### src/rtl/r200_mem_arb.sv
// r200 memory arbiter: shares one external memory port between instruction fetch and data access.
// Data requests win by default. Fetch is bounded to STARVE_MAX lost grants, and redirects drop stale fetch data.
module r200_mem_arb #(
    parameter int AW         = 32,
    parameter int DW         = 32,
    parameter int STARVE_MAX = 4
) (
    input  logic            clk,
    input  logic            rst,
    input  logic            if_req,
    input  logic [AW-1:0]   if_addr,
    input  logic            if_kill,
    output logic            if_gnt,
    output logic            if_rvalid,
    output logic [DW-1:0]   if_rdata,
    input  logic            dm_req,
    input  logic            dm_we,
    input  logic [AW-1:0]   dm_addr,
    input  logic [DW-1:0]   dm_wdata,
    input  logic [DW/8-1:0] dm_be,
    output logic            dm_gnt,
    output logic            dm_rvalid,
    output logic [DW-1:0]   dm_rdata,
    output logic            m_req,
    output logic            m_we,
    output logic [AW-1:0]   m_addr,
    output logic [DW-1:0]   m_wdata,
    output logic [DW/8-1:0] m_be,
    input  logic            m_ack,
    input  logic            m_rvalid,
    input  logic [DW-1:0]   m_rdata,
    output logic            busy
);

    localparam int CW = $clog2(STARVE_MAX + 1);
    localparam logic [CW-1:0] STARVE_LIM = CW'(STARVE_MAX);

    typedef enum logic [1:0] {IDLE, ISSUE, WAIT, RESP} state_t;

    state_t            state_q, state_d;
    logic              owner_q, owner_d;
    logic              drop_q, drop_d;
    logic [CW-1:0]     starve_cnt_q, starve_cnt_d;
    logic              m_req_q, m_req_d;
    logic              m_we_q, m_we_d;
    logic [AW-1:0]     m_addr_q, m_addr_d;
    logic [DW-1:0]     m_wdata_q, m_wdata_d;
    logic [DW/8-1:0]   m_be_q, m_be_d;
    logic              if_rvalid_q, if_rvalid_d;
    logic              dm_rvalid_q, dm_rvalid_d;
    logic [DW-1:0]     if_rdata_q, if_rdata_d;
    logic [DW-1:0]     dm_rdata_q, dm_rdata_d;
    logic              busy_q, busy_d;

    logic if_elig, starve_hit, dm_win, if_win;

    always_comb begin
        if_elig    = if_req && !if_kill;
        starve_hit = if_elig && (starve_cnt_q == STARVE_LIM);
        dm_win     = (state_q == IDLE) && dm_req && !starve_hit;
        if_win     = (state_q == IDLE) && if_elig && !dm_win;
    end

    // owner_q: 0 = fetch, 1 = data
    always_comb begin
        state_d      = state_q;
        owner_d      = owner_q;
        starve_cnt_d = starve_cnt_q;
        m_req_d      = m_req_q;
        m_we_d       = m_we_q;
        m_addr_d     = m_addr_q;
        m_wdata_d    = m_wdata_q;
        m_be_d       = m_be_q;
        if_rvalid_d  = 1'b0;
        dm_rvalid_d  = 1'b0;
        if_rdata_d   = if_rdata_q;
        dm_rdata_d   = dm_rdata_q;
        drop_d       = drop_q | (if_kill && !owner_q && (state_q != IDLE));

        case (state_q)
            IDLE: begin
                if (dm_win) begin
                    state_d   = ISSUE;
                    owner_d   = 1'b1;
                    m_req_d   = 1'b1;
                    m_we_d    = dm_we;
                    m_addr_d  = dm_addr;
                    m_wdata_d = dm_wdata;
                    m_be_d    = dm_be;
                    if (if_elig) begin
                        if (starve_cnt_q != STARVE_LIM) starve_cnt_d = starve_cnt_q + 1'b1;
                    end else if (!if_req) begin
                        starve_cnt_d = '0;
                    end
                end else if (if_win) begin
                    state_d      = ISSUE;
                    owner_d      = 1'b0;
                    m_req_d      = 1'b1;
                    m_we_d       = 1'b0;
                    m_addr_d     = if_addr;
                    m_wdata_d    = '0;
                    m_be_d       = '0;
                    starve_cnt_d = '0;
                end
            end
            ISSUE: begin
                if (m_ack) begin
                    state_d = WAIT;
                    m_req_d = 1'b0;
                end
            end
            WAIT: begin
                if (m_rvalid) begin
                    state_d = RESP;
                    if (owner_q) begin
                        dm_rvalid_d = 1'b1;
                        if (!m_we_q) dm_rdata_d = m_rdata;
                    end else if (!drop_d) begin
                        if_rvalid_d = 1'b1;
                        if_rdata_d  = m_rdata;
                    end
                end
            end
            RESP: begin
                state_d = IDLE;
                drop_d  = 1'b0;
            end
            default: state_d = IDLE;
        endcase

        busy_d = (state_d != IDLE);
    end

    always_ff @(posedge clk or negedge rst) begin
        if (!rst) begin
            state_q      <= IDLE;
            owner_q      <= 1'b0;
            drop_q       <= 1'b0;
            starve_cnt_q <= '0;
            m_req_q      <= 1'b0;
            m_we_q       <= 1'b0;
            m_addr_q     <= '0;
            m_wdata_q    <= '0;
            m_be_q       <= '0;
            if_rvalid_q  <= 1'b0;
            dm_rvalid_q  <= 1'b0;
            if_rdata_q   <= '0;
            dm_rdata_q   <= '0;
            busy_q       <= 1'b0;
        end else begin
            state_q      <= state_d;
            owner_q      <= owner_d;
            drop_q       <= drop_d;
            starve_cnt_q <= starve_cnt_d;
            m_req_q      <= m_req_d;
            m_we_q       <= m_we_d;
            m_addr_q     <= m_addr_d;
            m_wdata_q    <= m_wdata_d;
            m_be_q       <= m_be_d;
            if_rvalid_q  <= if_rvalid_d;
            dm_rvalid_q  <= dm_rvalid_d;
            if_rdata_q   <= if_rdata_d;
            dm_rdata_q   <= dm_rdata_d;
            busy_q       <= busy_d;
        end
    end

    // Grants are combinational, so they are forced low while reset is held.
    assign if_gnt    = if_win & rst;
    assign dm_gnt    = dm_win & rst;
    assign if_rvalid = if_rvalid_q;
    assign dm_rvalid = dm_rvalid_q;
    assign if_rdata  = if_rdata_q;
    assign dm_rdata  = dm_rdata_q;
    assign m_req     = m_req_q;
    assign m_we      = m_we_q;
    assign m_addr    = m_addr_q;
    assign m_wdata   = m_wdata_q;
    assign m_be      = m_be_q;
    assign busy      = busy_q;

endmodule

### config.mk
export PLATFORM = ihp-sg13g2
export DESIGN_NAME = r200_mem_arb
export DESIGN_NICKNAME = d
export VERILOG_FILES = /design/src/rtl/r200_mem_arb.sv
export SDC_FILE = /design/constraint.sdc
export NUM_CORES = 1
export LEC_CHECK = 0
export CAP_MARGIN = 20
export CORE_MARGIN = 22
export CORE_UTILIZATION = 58
export CTS_CLUSTER_SIZE = 4
export DETAILED_ROUTE_END_ITERATION = 16
export DONT_BUFFER_PORTS = 1
export GPL_TIMING_DRIVEN = 0
export MAX_ROUTING_LAYER = Metal4
export PLACE_DENSITY = 0.88
export SYNTH_ARGS = -nofsm -noshare
export SYNTH_HDL_FRONTEND = slang
export SYNTH_SLANG_ARGS = --single-unit
### constraint.sdc
create_clock -name clk -period 1.7 [get_ports clk]
set_input_delay 0.17 -clock clk [delete_from_list [all_inputs] [get_ports clk]]
set_output_delay 0.17 -clock clk [all_outputs]
set_load 0.005 [all_outputs]
==> impl_metrics.yaml, run 1 <==
final_layout:
  layout.cells.non_filler: 753
  num_antenna_cells: 0
  drive_above_1_share_pct: 11.7
  final_cell_mix: "dfrbpq_1, dlygate4sd3_1, inv_1"
  layout_commonest_cell: "dfrbpq_1"
  area_delta_synth_final_pct: 33.7
  final-seq-area_um2: 7050
  fin_util_pct: 79.2
  final_cell_area_um2: 15000
  n_fill_cell: 585
  nNetsFinal: 879
  multi_input_area_um2: 3270
clock_network:
  htreeDepth: 5
  cts_root_buf: "buf_8"
  cts.clk_slew.worst_paths_ns: 0.03
  cts_max_path_buffers: 3
  numCtsBuffers: 49
  cts_num_sinks: 144
  clock_latency_ns: 0.37
  cts_tree: "built"
synth:
  syn_inst: 538
  synthFlopType: "dfrbpq_1"
  syn_avg_cell_area_um2: 20.8
  synth_seq_cells: 144
  synth_cell_types: 28
  syn_area_um2: 11200
  syn_nets: 678
  yosysWarnings: 1
  ys_seq_area_share_pct: 63.1
critical_path:
  path_class: "flop to output port"
  cpMaxStageDelayCell: "dfrbpq_1"
  reg2regPathDepth: 8
  rr_endpoint: "m_addr[5]"
  cp-end-kind: "output port"
  path_max_fanout: 8
  cp.required_ns: 1.53
  crit_family: "buffers and inverters"
  r2r_slack_ns: 0.16
  worstPathArrival_ns: 1.42
  r2r-start: "state_q[0]"
  crit_chain: "buf_4 -> nor2_2 -> nand3_1 -> buf_2 -> nand3_1 -> buf_2 -> buf_4 -> buf_2 -> nor2_1"
  worstSetupPathDepth: 9
  crit_start: "starve_cnt_q[0]"
  critical_path.most_common_cell: "buf_2"
  worstSetupEndpoint: "dm_gnt"
  startpoint_type: "flop"
  cpPeakStageDelay_ns: 0.17
  path_buf_inv: 5
grt:
  grt_pass1_vias: 5165
  grt_overflow: 0
  grt_use_total_pct: 18.0
  grt_pass1_wl_um: 46500
  grt_max_degree: 140
  antenna_found_initial: 0
floorplanning:
  fp-row-count: 36
  die_x_um: 183
  ios: 279
  start_util_pct: 59.2
  die_area_um2: 33400
  die_h_um: 183
  tap_cells: 0
  core_um2: 18900
routing:
  wirelength_um: 33100
  antenna_left: 0
  first_pass_iters: 5
  drtIter0Drc: 516
  via_per_inst: 7.04
  drcViolationCount: 0
  wl_per_cell_um: 44.0
  vias: 5303
timing:
  worstMarginPinSlew_ns: 0.321
  min_period_ns: 1.59
  drv_fanout: 1
  rsz0062_at_grt: "false"
  finalHoldViolCount: 41
  skew_ns: 0.00807
  worst_hold_slack_ns: -0.0612
  setup_viol_count_final: 0
  tns_ns: 0
  period_share_pct: 93.6
  slew_headroom_pct: 87.2
  max_freq_ghz: 0.629
  slew_violations: 0
run_status:
  status: "finished with violations"
  violations: "negative hold slack, max-fanout violations"
placement:
  dp_cells: 569
  post_dp_cell_area_um2: 11400
  hpwl_um: 21000
  numPortBuffers: 0
  gp_congestion: 0.783
power:
  power_density_nw_per_um2: 927
  power.leakage_nw: 417
  p_total_mw: 13.9
  vdd_drop_max_uv: 17600
job:
  maxCapViolations: 0
min_path:
  hold_class: "input pin to async pin"
registers in the layout, summed over array words and instances, names as in the netlist:
register      count
m_wdata          32
drop_q            1
state_q           2
m_we              1
owner_q           1
dm_rvalid         1
m_req             1
m_addr           32
if_rvalid         1
busy              1
m_be              4
dm_rdata         32
starve_cnt_q      3
if_rdata         32
per-layer routing:
| layer | global-route usage [%] | vias up | wire, µm |
|---|---|---|---|
| Metal1 | - | 2349 | - |
| Metal2 | 34.0 | 2611 | 16900 |
| Metal3 | 18.4 | 343 | 13900 |
| Metal4 | 1.29 | 0 | 2410 |
| Metal5 | - | - | 0 |
worst register-to-register path, stage by stage, from the launching register on:
cell           delay, ns
dfrbpq_1            0.22
nor2_2              0.13
and2_1              0.14
nand2b_1            0.07
buf_2               0.11
buf_2               0.09
buf_1               0.15
o21ai_1             0.12
dlygate4sd3_1       0.38
Yosys cell counts (3+ instances only):
| cell type | count | area [µm²] |
|---|---|---|
| a22oi_1 | 34 | 369 |
| and2_1 | 3 | 27.2 |
| and3_1 | 33 | 419 |
| buf_1 | 8 | 58.1 |
| buf_2 | 17 | 154 |
| buf_4 | 5 | 72.6 |
| buf_8 | 7 | 165 |
| dfrbpq_1 | 144 | 7050 |
| inv_1 | 75 | 408 |
| mux2_1 | 62 | 1120 |
| nand2_1 | 43 | 312 |
| nand2b_1 | 3 | 27.2 |
| nand3_1 | 6 | 54.4 |
| nor2_1 | 6 | 43.5 |
| o21ai_1 | 75 | 680 |
kinds of logic (layout without fill, tap and decap cells):
| family | Yosys count | after routing | share of synthesized area, % |
|---|---|---|---|
| flops | 144 | 144 | 63.1 |
| buf+inv | 112 | 327 | 7.67 |
| compound gates | 111 | 111 | 9.55 |
| simple gates | 106 | 106 | 9.15 |
| mux | 64 | 64 | 10.4 |
| xor+xnor | 1 | 1 | 0.130 |
area by class of cell:
cell class | instances | area share [%]
buffer | 37 | 3.01
clock buffer | 49 | 10.1
clock inverter | 16 | 0.582
inverter | 75 | 2.73
multi-input combinational | 282 | 21.9
sequential | 144 | 47.2
timing repair buffer | 150 | 14.6
power by group:
part / switching (mW) / internal (mW) / total, mW
clock: 1.27 / 2.82 / 4.09
sequential: 0.958 / 6.66 / 7.62
combinational: 1.03 / 1.12 / 2.16
how the worst min path moves through the flow:
stage,to,startpoint,slack [ns]
after global placement,m_addr[6],if_addr[6],0.28
final,m_addr[25],rst,-0.06
after floorplan,busy,rst,0.27
after CTS,m_addr[25],rst,0.0005
after global routing,m_addr[12],dm_addr[12],0.007
after detailed placement,m_addr[25],if_addr[25],0.28
timing repair:
action	4_1_cts	5_1_grt
setup buffers	0	0
hold buffers	117	1
endpoints found under the setup margin	2	3
pin swaps	0	2
endpoints found under the hold margin	146	1
gates resized for setup	2	3
stage by stage:
| stage | setup slack, ns | hold slack [ns] |
|---|---|---|
| final | 0.110 | -0.0612 |
| after global routing | 0.0125 | 0.00695 |
| after CTS | 0.0199 | 0.000471 |
| after detailed placement | 0.218 | 0.283 |
| after global placement | 0.516 | 0.283 |
| after floorplan | 0.666 | 0.267 |
(Power assumes the default switching activity.)
==> run 2, diff against run 1 <==
Settings changed: ABC_AREA from default to 1, PLACE_DENSITY 0.88 to 0.87.
==> run 2 against run 1 <==
Compared with the run above: the run still ends with negative hold slack, max-fanout violations unresolved; sequential share of layout area decreased by 3.8 points; wire length rose by 12%; count of clock-buffer cells in the layout is the same; die area grew 6.1%; clock power barely moved; largest cell class unchanged; final cell count up 31%; highest routed layer unchanged; cell area grew 8.8%; combinational power up 44%; register-to-register slack worse by 0.15 ns; total power rose by 7.4%; sequential power grew 0.8%; core utilization is 0.54 points lower.
==> impl_metrics.yaml, run 2 <==
grt:
  grt_overflow: 0
  grt_max_degree: 125
  antenna_found_initial: 0
  grt_pass1_vias: 6414
  metal4_usage_pct: 1.60
  grt_use_total_pct: 18.6
  busiest_layer: "Metal2"
  grt_pass1_wl_um: 53400
  gr-usage-metal2_pct: 35.5
  grtUsagemetal3_pct: 18.8
placement:
  dp_cells: 783
  numPortBuffers: 0
  gp_congestion: 0.795
  post_dp_cell_area_um2: 12400
  hpwl_um: 23000
synth:
  synth_seq_cells: 144
  synthFlopType: "dfrbpq_1"
  synth_cell_types: 22
  syn_avg_cell_area_um2: 16.4
  syn_inst: 738
  syn_nets: 878
  synth_top_area_share_pct: 58.4
  synth.area.top_cells: "dfrbpq_1, nand2_1, nand3_1"
  synth_most_common_cell: "nand2_1"
  ys_seq_area_share_pct: 58.4
  synth.largest_area_cell: "dfrbpq_1"
  syn_area_um2: 12100
  yosysWarnings: 1
  synth_top_cells_by_count: "nand2_1, dfrbpq_1, inv_1"
routing:
  first_pass_iters: 5
  wl_per_cell_um: 37.6
  antenna_left: 0
  drcViolationCount: 0
  wirelength_um: 37000
  vias: 6680
  drtIter0Drc: 696
  via_per_inst: 6.79
floorplanning:
  core_um2: 20700
  die_h_um: 188
  fp-row-count: 38
  start_util_pct: 58.4
  die_area_um2: 35500
  tap_cells: 0
  ios: 279
  die_x_um: 188
timing:
  tns_ns: 0
  slew_headroom_pct: 88.7
  worstMarginPinSlew_ns: 0.283
  setup_viol_count_final: 0
  skew_ns: 0.00974
  period_share_pct: 99.3
  max_freq_ghz: 0.592
  min_period_ns: 1.69
  drv_fanout: 1
  finalHoldViolCount: 20
  worst_hold_slack_ns: -0.0475
  slew_violations: 0
final_layout:
  final_cell_area_um2: 16300
  final_cell_mix: "nand2_1, dfrbpq_1, dlygate4sd3_1"
  drive_above_1_share_pct: 17.8
  area_delta_synth_final_pct: 34.7
  nNetsFinal: 1110
  num_antenna_cells: 0
  layout.cells.non_filler: 984
  layout_commonest_cell: "nand2_1"
clock_network:
  cts_root_buf: "buf_8"
  cts_max_path_buffers: 3
  numCtsBuffers: 49
  cts_num_sinks: 144
  cts.clk_slew.worst_paths_ns: 0.02
  cts_tree: "built"
  htreeDepth: 5
  clock_latency_ns: 0.37
job:
  maxCapViolations: 0
critical_path:
  startpoint_type: "flop"
  worstPathArrival_ns: 1.93
  path_class: "flop to flop"
  cp.required_ns: 1.94
  path_max_fanout: 8
  cp-end-kind: "flop"
min_path:
  hold_class: "input pin to async pin"
run_status:
  status: "finished with violations"
  violations: "negative hold slack, max-fanout violations"
power:
  vdd_drop_max_uv: 12400
  power_density_nw_per_um2: 915
  p_total_mw: 14.9
  power.leakage_nw: 457
==> run 2: path summary, 6_finish.rpt <==
check                            start     endpoint  slack [ns]  cells past startpoint
min reg2reg                if_rdata[0]  if_rdata[0]        0.31                      2
max in group asynchronous          rst    m_addr[1]        0.88                      3
min in group clk            if_addr[5]    m_addr[5]        0.02                      4
max                         state_q[0]   m_addr[15]        0.01                     10
min                                rst      m_be[0]       -0.05                      0
max reg2reg                 state_q[0]   m_addr[15]        0.01                     10
==> run 2: cell type report <==
type	count	area, µm²
fillers	685	4410
clock buffers	49	1500
plain buffers	49	619
multi-input cells	437	3830
inverters	108	599
flip-flops and latches	144	7060
clock inverters	16	87.1
repair buffers	181	2580
==> run 2: logic make-up after synthesis <==
| logic type | synth area share (%) |
|---|---|
| XOR/XNOR | 0.240 |
| buffers and inverters | 10.0 |
| AO/OA/AOI/OAI | 7.81 |
| AND/OR/NAND/NOR | 23.5 |
| flip-flops | 58.4 |
==> run 2: per-stage QoR <==
step / utilization [%] / setup WS [ns] / hold WS [ns]
CTS: 78.2 / 0.0152 / 0.00722
finish: 78.7 / 0.0116 / -0.0475
global placement: 58.4 / 0.576 / 0.279
detailed placement: 60.0 / 0.0708 / 0.285
floorplan: - / 0.735 / 0.267
global route: 78.7 / -0.0674 / 0.00643
==> run 2: where the power goes <==
part / switching (mW) / internal [mW]
clock: 1.28 / 2.82
sequential: 0.988 / 6.69
combinational: 1.56 / 1.54
total: 3.83 / 11.1
==> run 2: worst max-delay path: stages (launching register included) <==
cell	delay, ns
dfrbpq_2	0.21
nor2_2	0.11
buf_2	0.11
o21ai_1	0.07
buf_2	0.10
buf_4	0.11
buf_1	0.13
buf_4	0.12
nand2_1	0.08
nand3_1	0.12
dlygate4sd3_1	0.41
==> run 2: timing repair <==
| action | 4_1_cts | 5_1_grt |
|---|---|---|
| endpoints found under the hold margin | 160 | 2 |
| setup endpoints to repair | 2 | 26 |
| pin swaps | 1 | 1 |
| gates cloned | 0 | 0 |
| hold buffers | 131 | 1 |
| resized for setup | 7 | 29 |
| setup buffers | 2 | 1 |
==> run 2: per-layer routing <==
layer   routed length, µm  part of all wire [%]
Metal3              15000                    41
Metal4               3140                   8.5
Metal5                  0                     0
Metal2              18800                    51
==> run 3, diff against run 2 <==
Settings changed: SETUP_SLACK_MARGIN from default to 0.5, TNS_END_PERCENT from default to 20.
==> run 3 against run 2 <==
Compared with the run above: the run still ends with negative hold slack, max-fanout violations unresolved; worst hold slack lost 0.022 ns; via count is 3.1% higher; core utilization increased by 3.2 points; sequential share of layout area is 1.7 points lower; clock power is essentially flat; global-route usage increased by 0.70 points; non-clock buffer count grew 30; die area unchanged; register-to-register slack better by 0.31 ns; worst setup slack better by 0.23 ns; critical path type is now flop to output port; largest cell class unchanged.
==> impl_metrics.yaml, run 3 (same netlist as run 2, synthesis figures left out) <==
run_status:
  status: "finished with violations"
  violations: "negative hold slack, max-fanout violations"
routing:
  first_pass_iters: 5
  drtIter0Drc: 761
  metal3WireLength_um: 15400
  wl_per_cell_um: 38.3
  antenna_left: 0
  drcViolationCount: 0
  route.metal4.wl_um: 3990
  wl_metal2_um: 19500
  wirelength_um: 38900
  via_per_inst: 6.79
  vias: 6887
floorplanning:
  ios: 279
  fp-row-count: 38
  tap_cells: 0
  die_h_um: 188
  core_um2: 20700
  start_util_pct: 58.4
  die_area_um2: 35500
  die_x_um: 188
grt:
  grt_use_total_pct: 19.3
  grt_pass1_wl_um: 55400
  grt_max_degree: 126
  grt_overflow: 0
  antenna_found_initial: 0
  grt_pass1_vias: 6625
timing:
  period_share_pct: 86.0
  setup_viol_count_final: 0
  drv_fanout: 4
  skew_ns: 0.00818
  worst_hold_slack_ns: -0.0694
  rsz0062_at_grt: "true"
  min_period_ns: 1.46
  setup_slack_ns: 0.238
  worstMarginPinSlew_ns: 0.533
  slew_headroom_pct: 78.7
  finalHoldViolCount: 80
  slew_violations: 0
  max_freq_ghz: 0.684
  tns_ns: 0
clock_network:
  clock_latency_ns: 0.36
  cts_tree: "built"
  htreeDepth: 5
  cts_num_sinks: 144
  numCtsBuffers: 49
  cts_root_buf: "buf_8"
  cts_max_path_buffers: 3
  cts.clk_slew.worst_paths_ns: 0.03
critical_path:
  crit_chain: "nor2_2 -> buf_8 -> nand2_2 -> buf_8 -> inv_8 -> nand2_2 -> buf_8 -> buf_16 -> buf_8 -> buf_16 -> nor2b_2"
  path_class: "flop to output port"
  critical_path.most_common_cell: "buf_8"
  worstSetupPathDepth: 11
  reg2regPathDepth: 11
  r2r-start: "state_q[0]"
  path_max_fanout: 8
  rr_endpoint: "dm_rdata[29]"
  crit_family: "buffers and inverters"
  worstPathArrival_ns: 1.29
  cpMaxStageDelayCell: "dfrbpq_2"
  r2r_slack_ns: 0.32
  cp-end-kind: "output port"
  startpoint_type: "flop"
  path_buf_inv: 7
  cp.required_ns: 1.53
  cpPeakStageDelay_ns: 0.19
placement:
  dp_cells: 783
  numPortBuffers: 0
  post-place-ws_ns: 0.0708
  gp_congestion: 0.795
  hpwl_um: 23000
  post_dp_cell_area_um2: 12400
final_layout:
  final_cell_mix: "nand2_1, dfrbpq_1, dlygate4sd3_1"
  layout.cells.non_filler: 1014
  num_antenna_cells: 0
  drive_above_1_share_pct: 18.9
  area_delta_synth_final_pct: 40.3
  nNetsFinal: 1140
  fin_util_pct: 81.9
  layout_commonest_cell: "nand2_1"
  n_fill_cell: 610
  final_cell_area_um2: 16900
power:
  p_total_mw: 14.8
  power_density_nw_per_um2: 876
  power.leakage_nw: 438
  vdd_drop_max_uv: 9420
min_path:
  hold_class: "input pin to async pin"
job:
  maxCapViolations: 0
==> run 3: changes by cell type in the layout (fill, tap and decap cells not counted), sizes merged <==
| cell | change |
|---|---|
| dlygate4sd2 | -1 |
| buf | +25 |
| dlygate4sd3 | +6 |
==> run 3: how the worst max path moves through the flow <==
stage	from	slack, ns	end
finish	state_q[0]	0.24	dm_gnt
global route	state_q[0]	0.15	if_gnt
CTS	state_q[1]	0.26	if_gnt
detailed placement	state_q[0]	0.07	if_gnt
global placement	state_q[0]	0.58	dm_gnt
floorplan	state_q[0]	0.74	dm_gnt
==> run 3: timing repair <==
action,CTS,global route
resized for setup,37,43
pin swaps,6,9
hold buffers,131,3
endpoints found under the setup margin,128,135
setup buffers,19,9
hold endpoints to repair,159,12
gates cloned,0,0
==> run 3: cell type report <==
class                      instances  area, µm²  area share, %
sequential                       144       7060           41.7
multi-input combinational        437       3840           22.7
timing repair buffer             211       3150           18.6
clock buffer                      49       1500           8.87
buffer                            49        691           4.08
inverter                         108        611           3.61
clock inverter                    16       87.1          0.514
==> run 3: power by group <==
part,internal [mW],switching (mW)
clock network,2.82,1.29
registers,6.70,0.977
logic,1.44,1.63
total,10.9,3.90
==> run 3: per-layer routing <==
layer | share of wire (%) | GRT usage [%]
Metal2 | 50 | 36.3
Metal5 | 0 | -
Metal4 | 10 | 2.44
Metal3 | 40 | 19.3
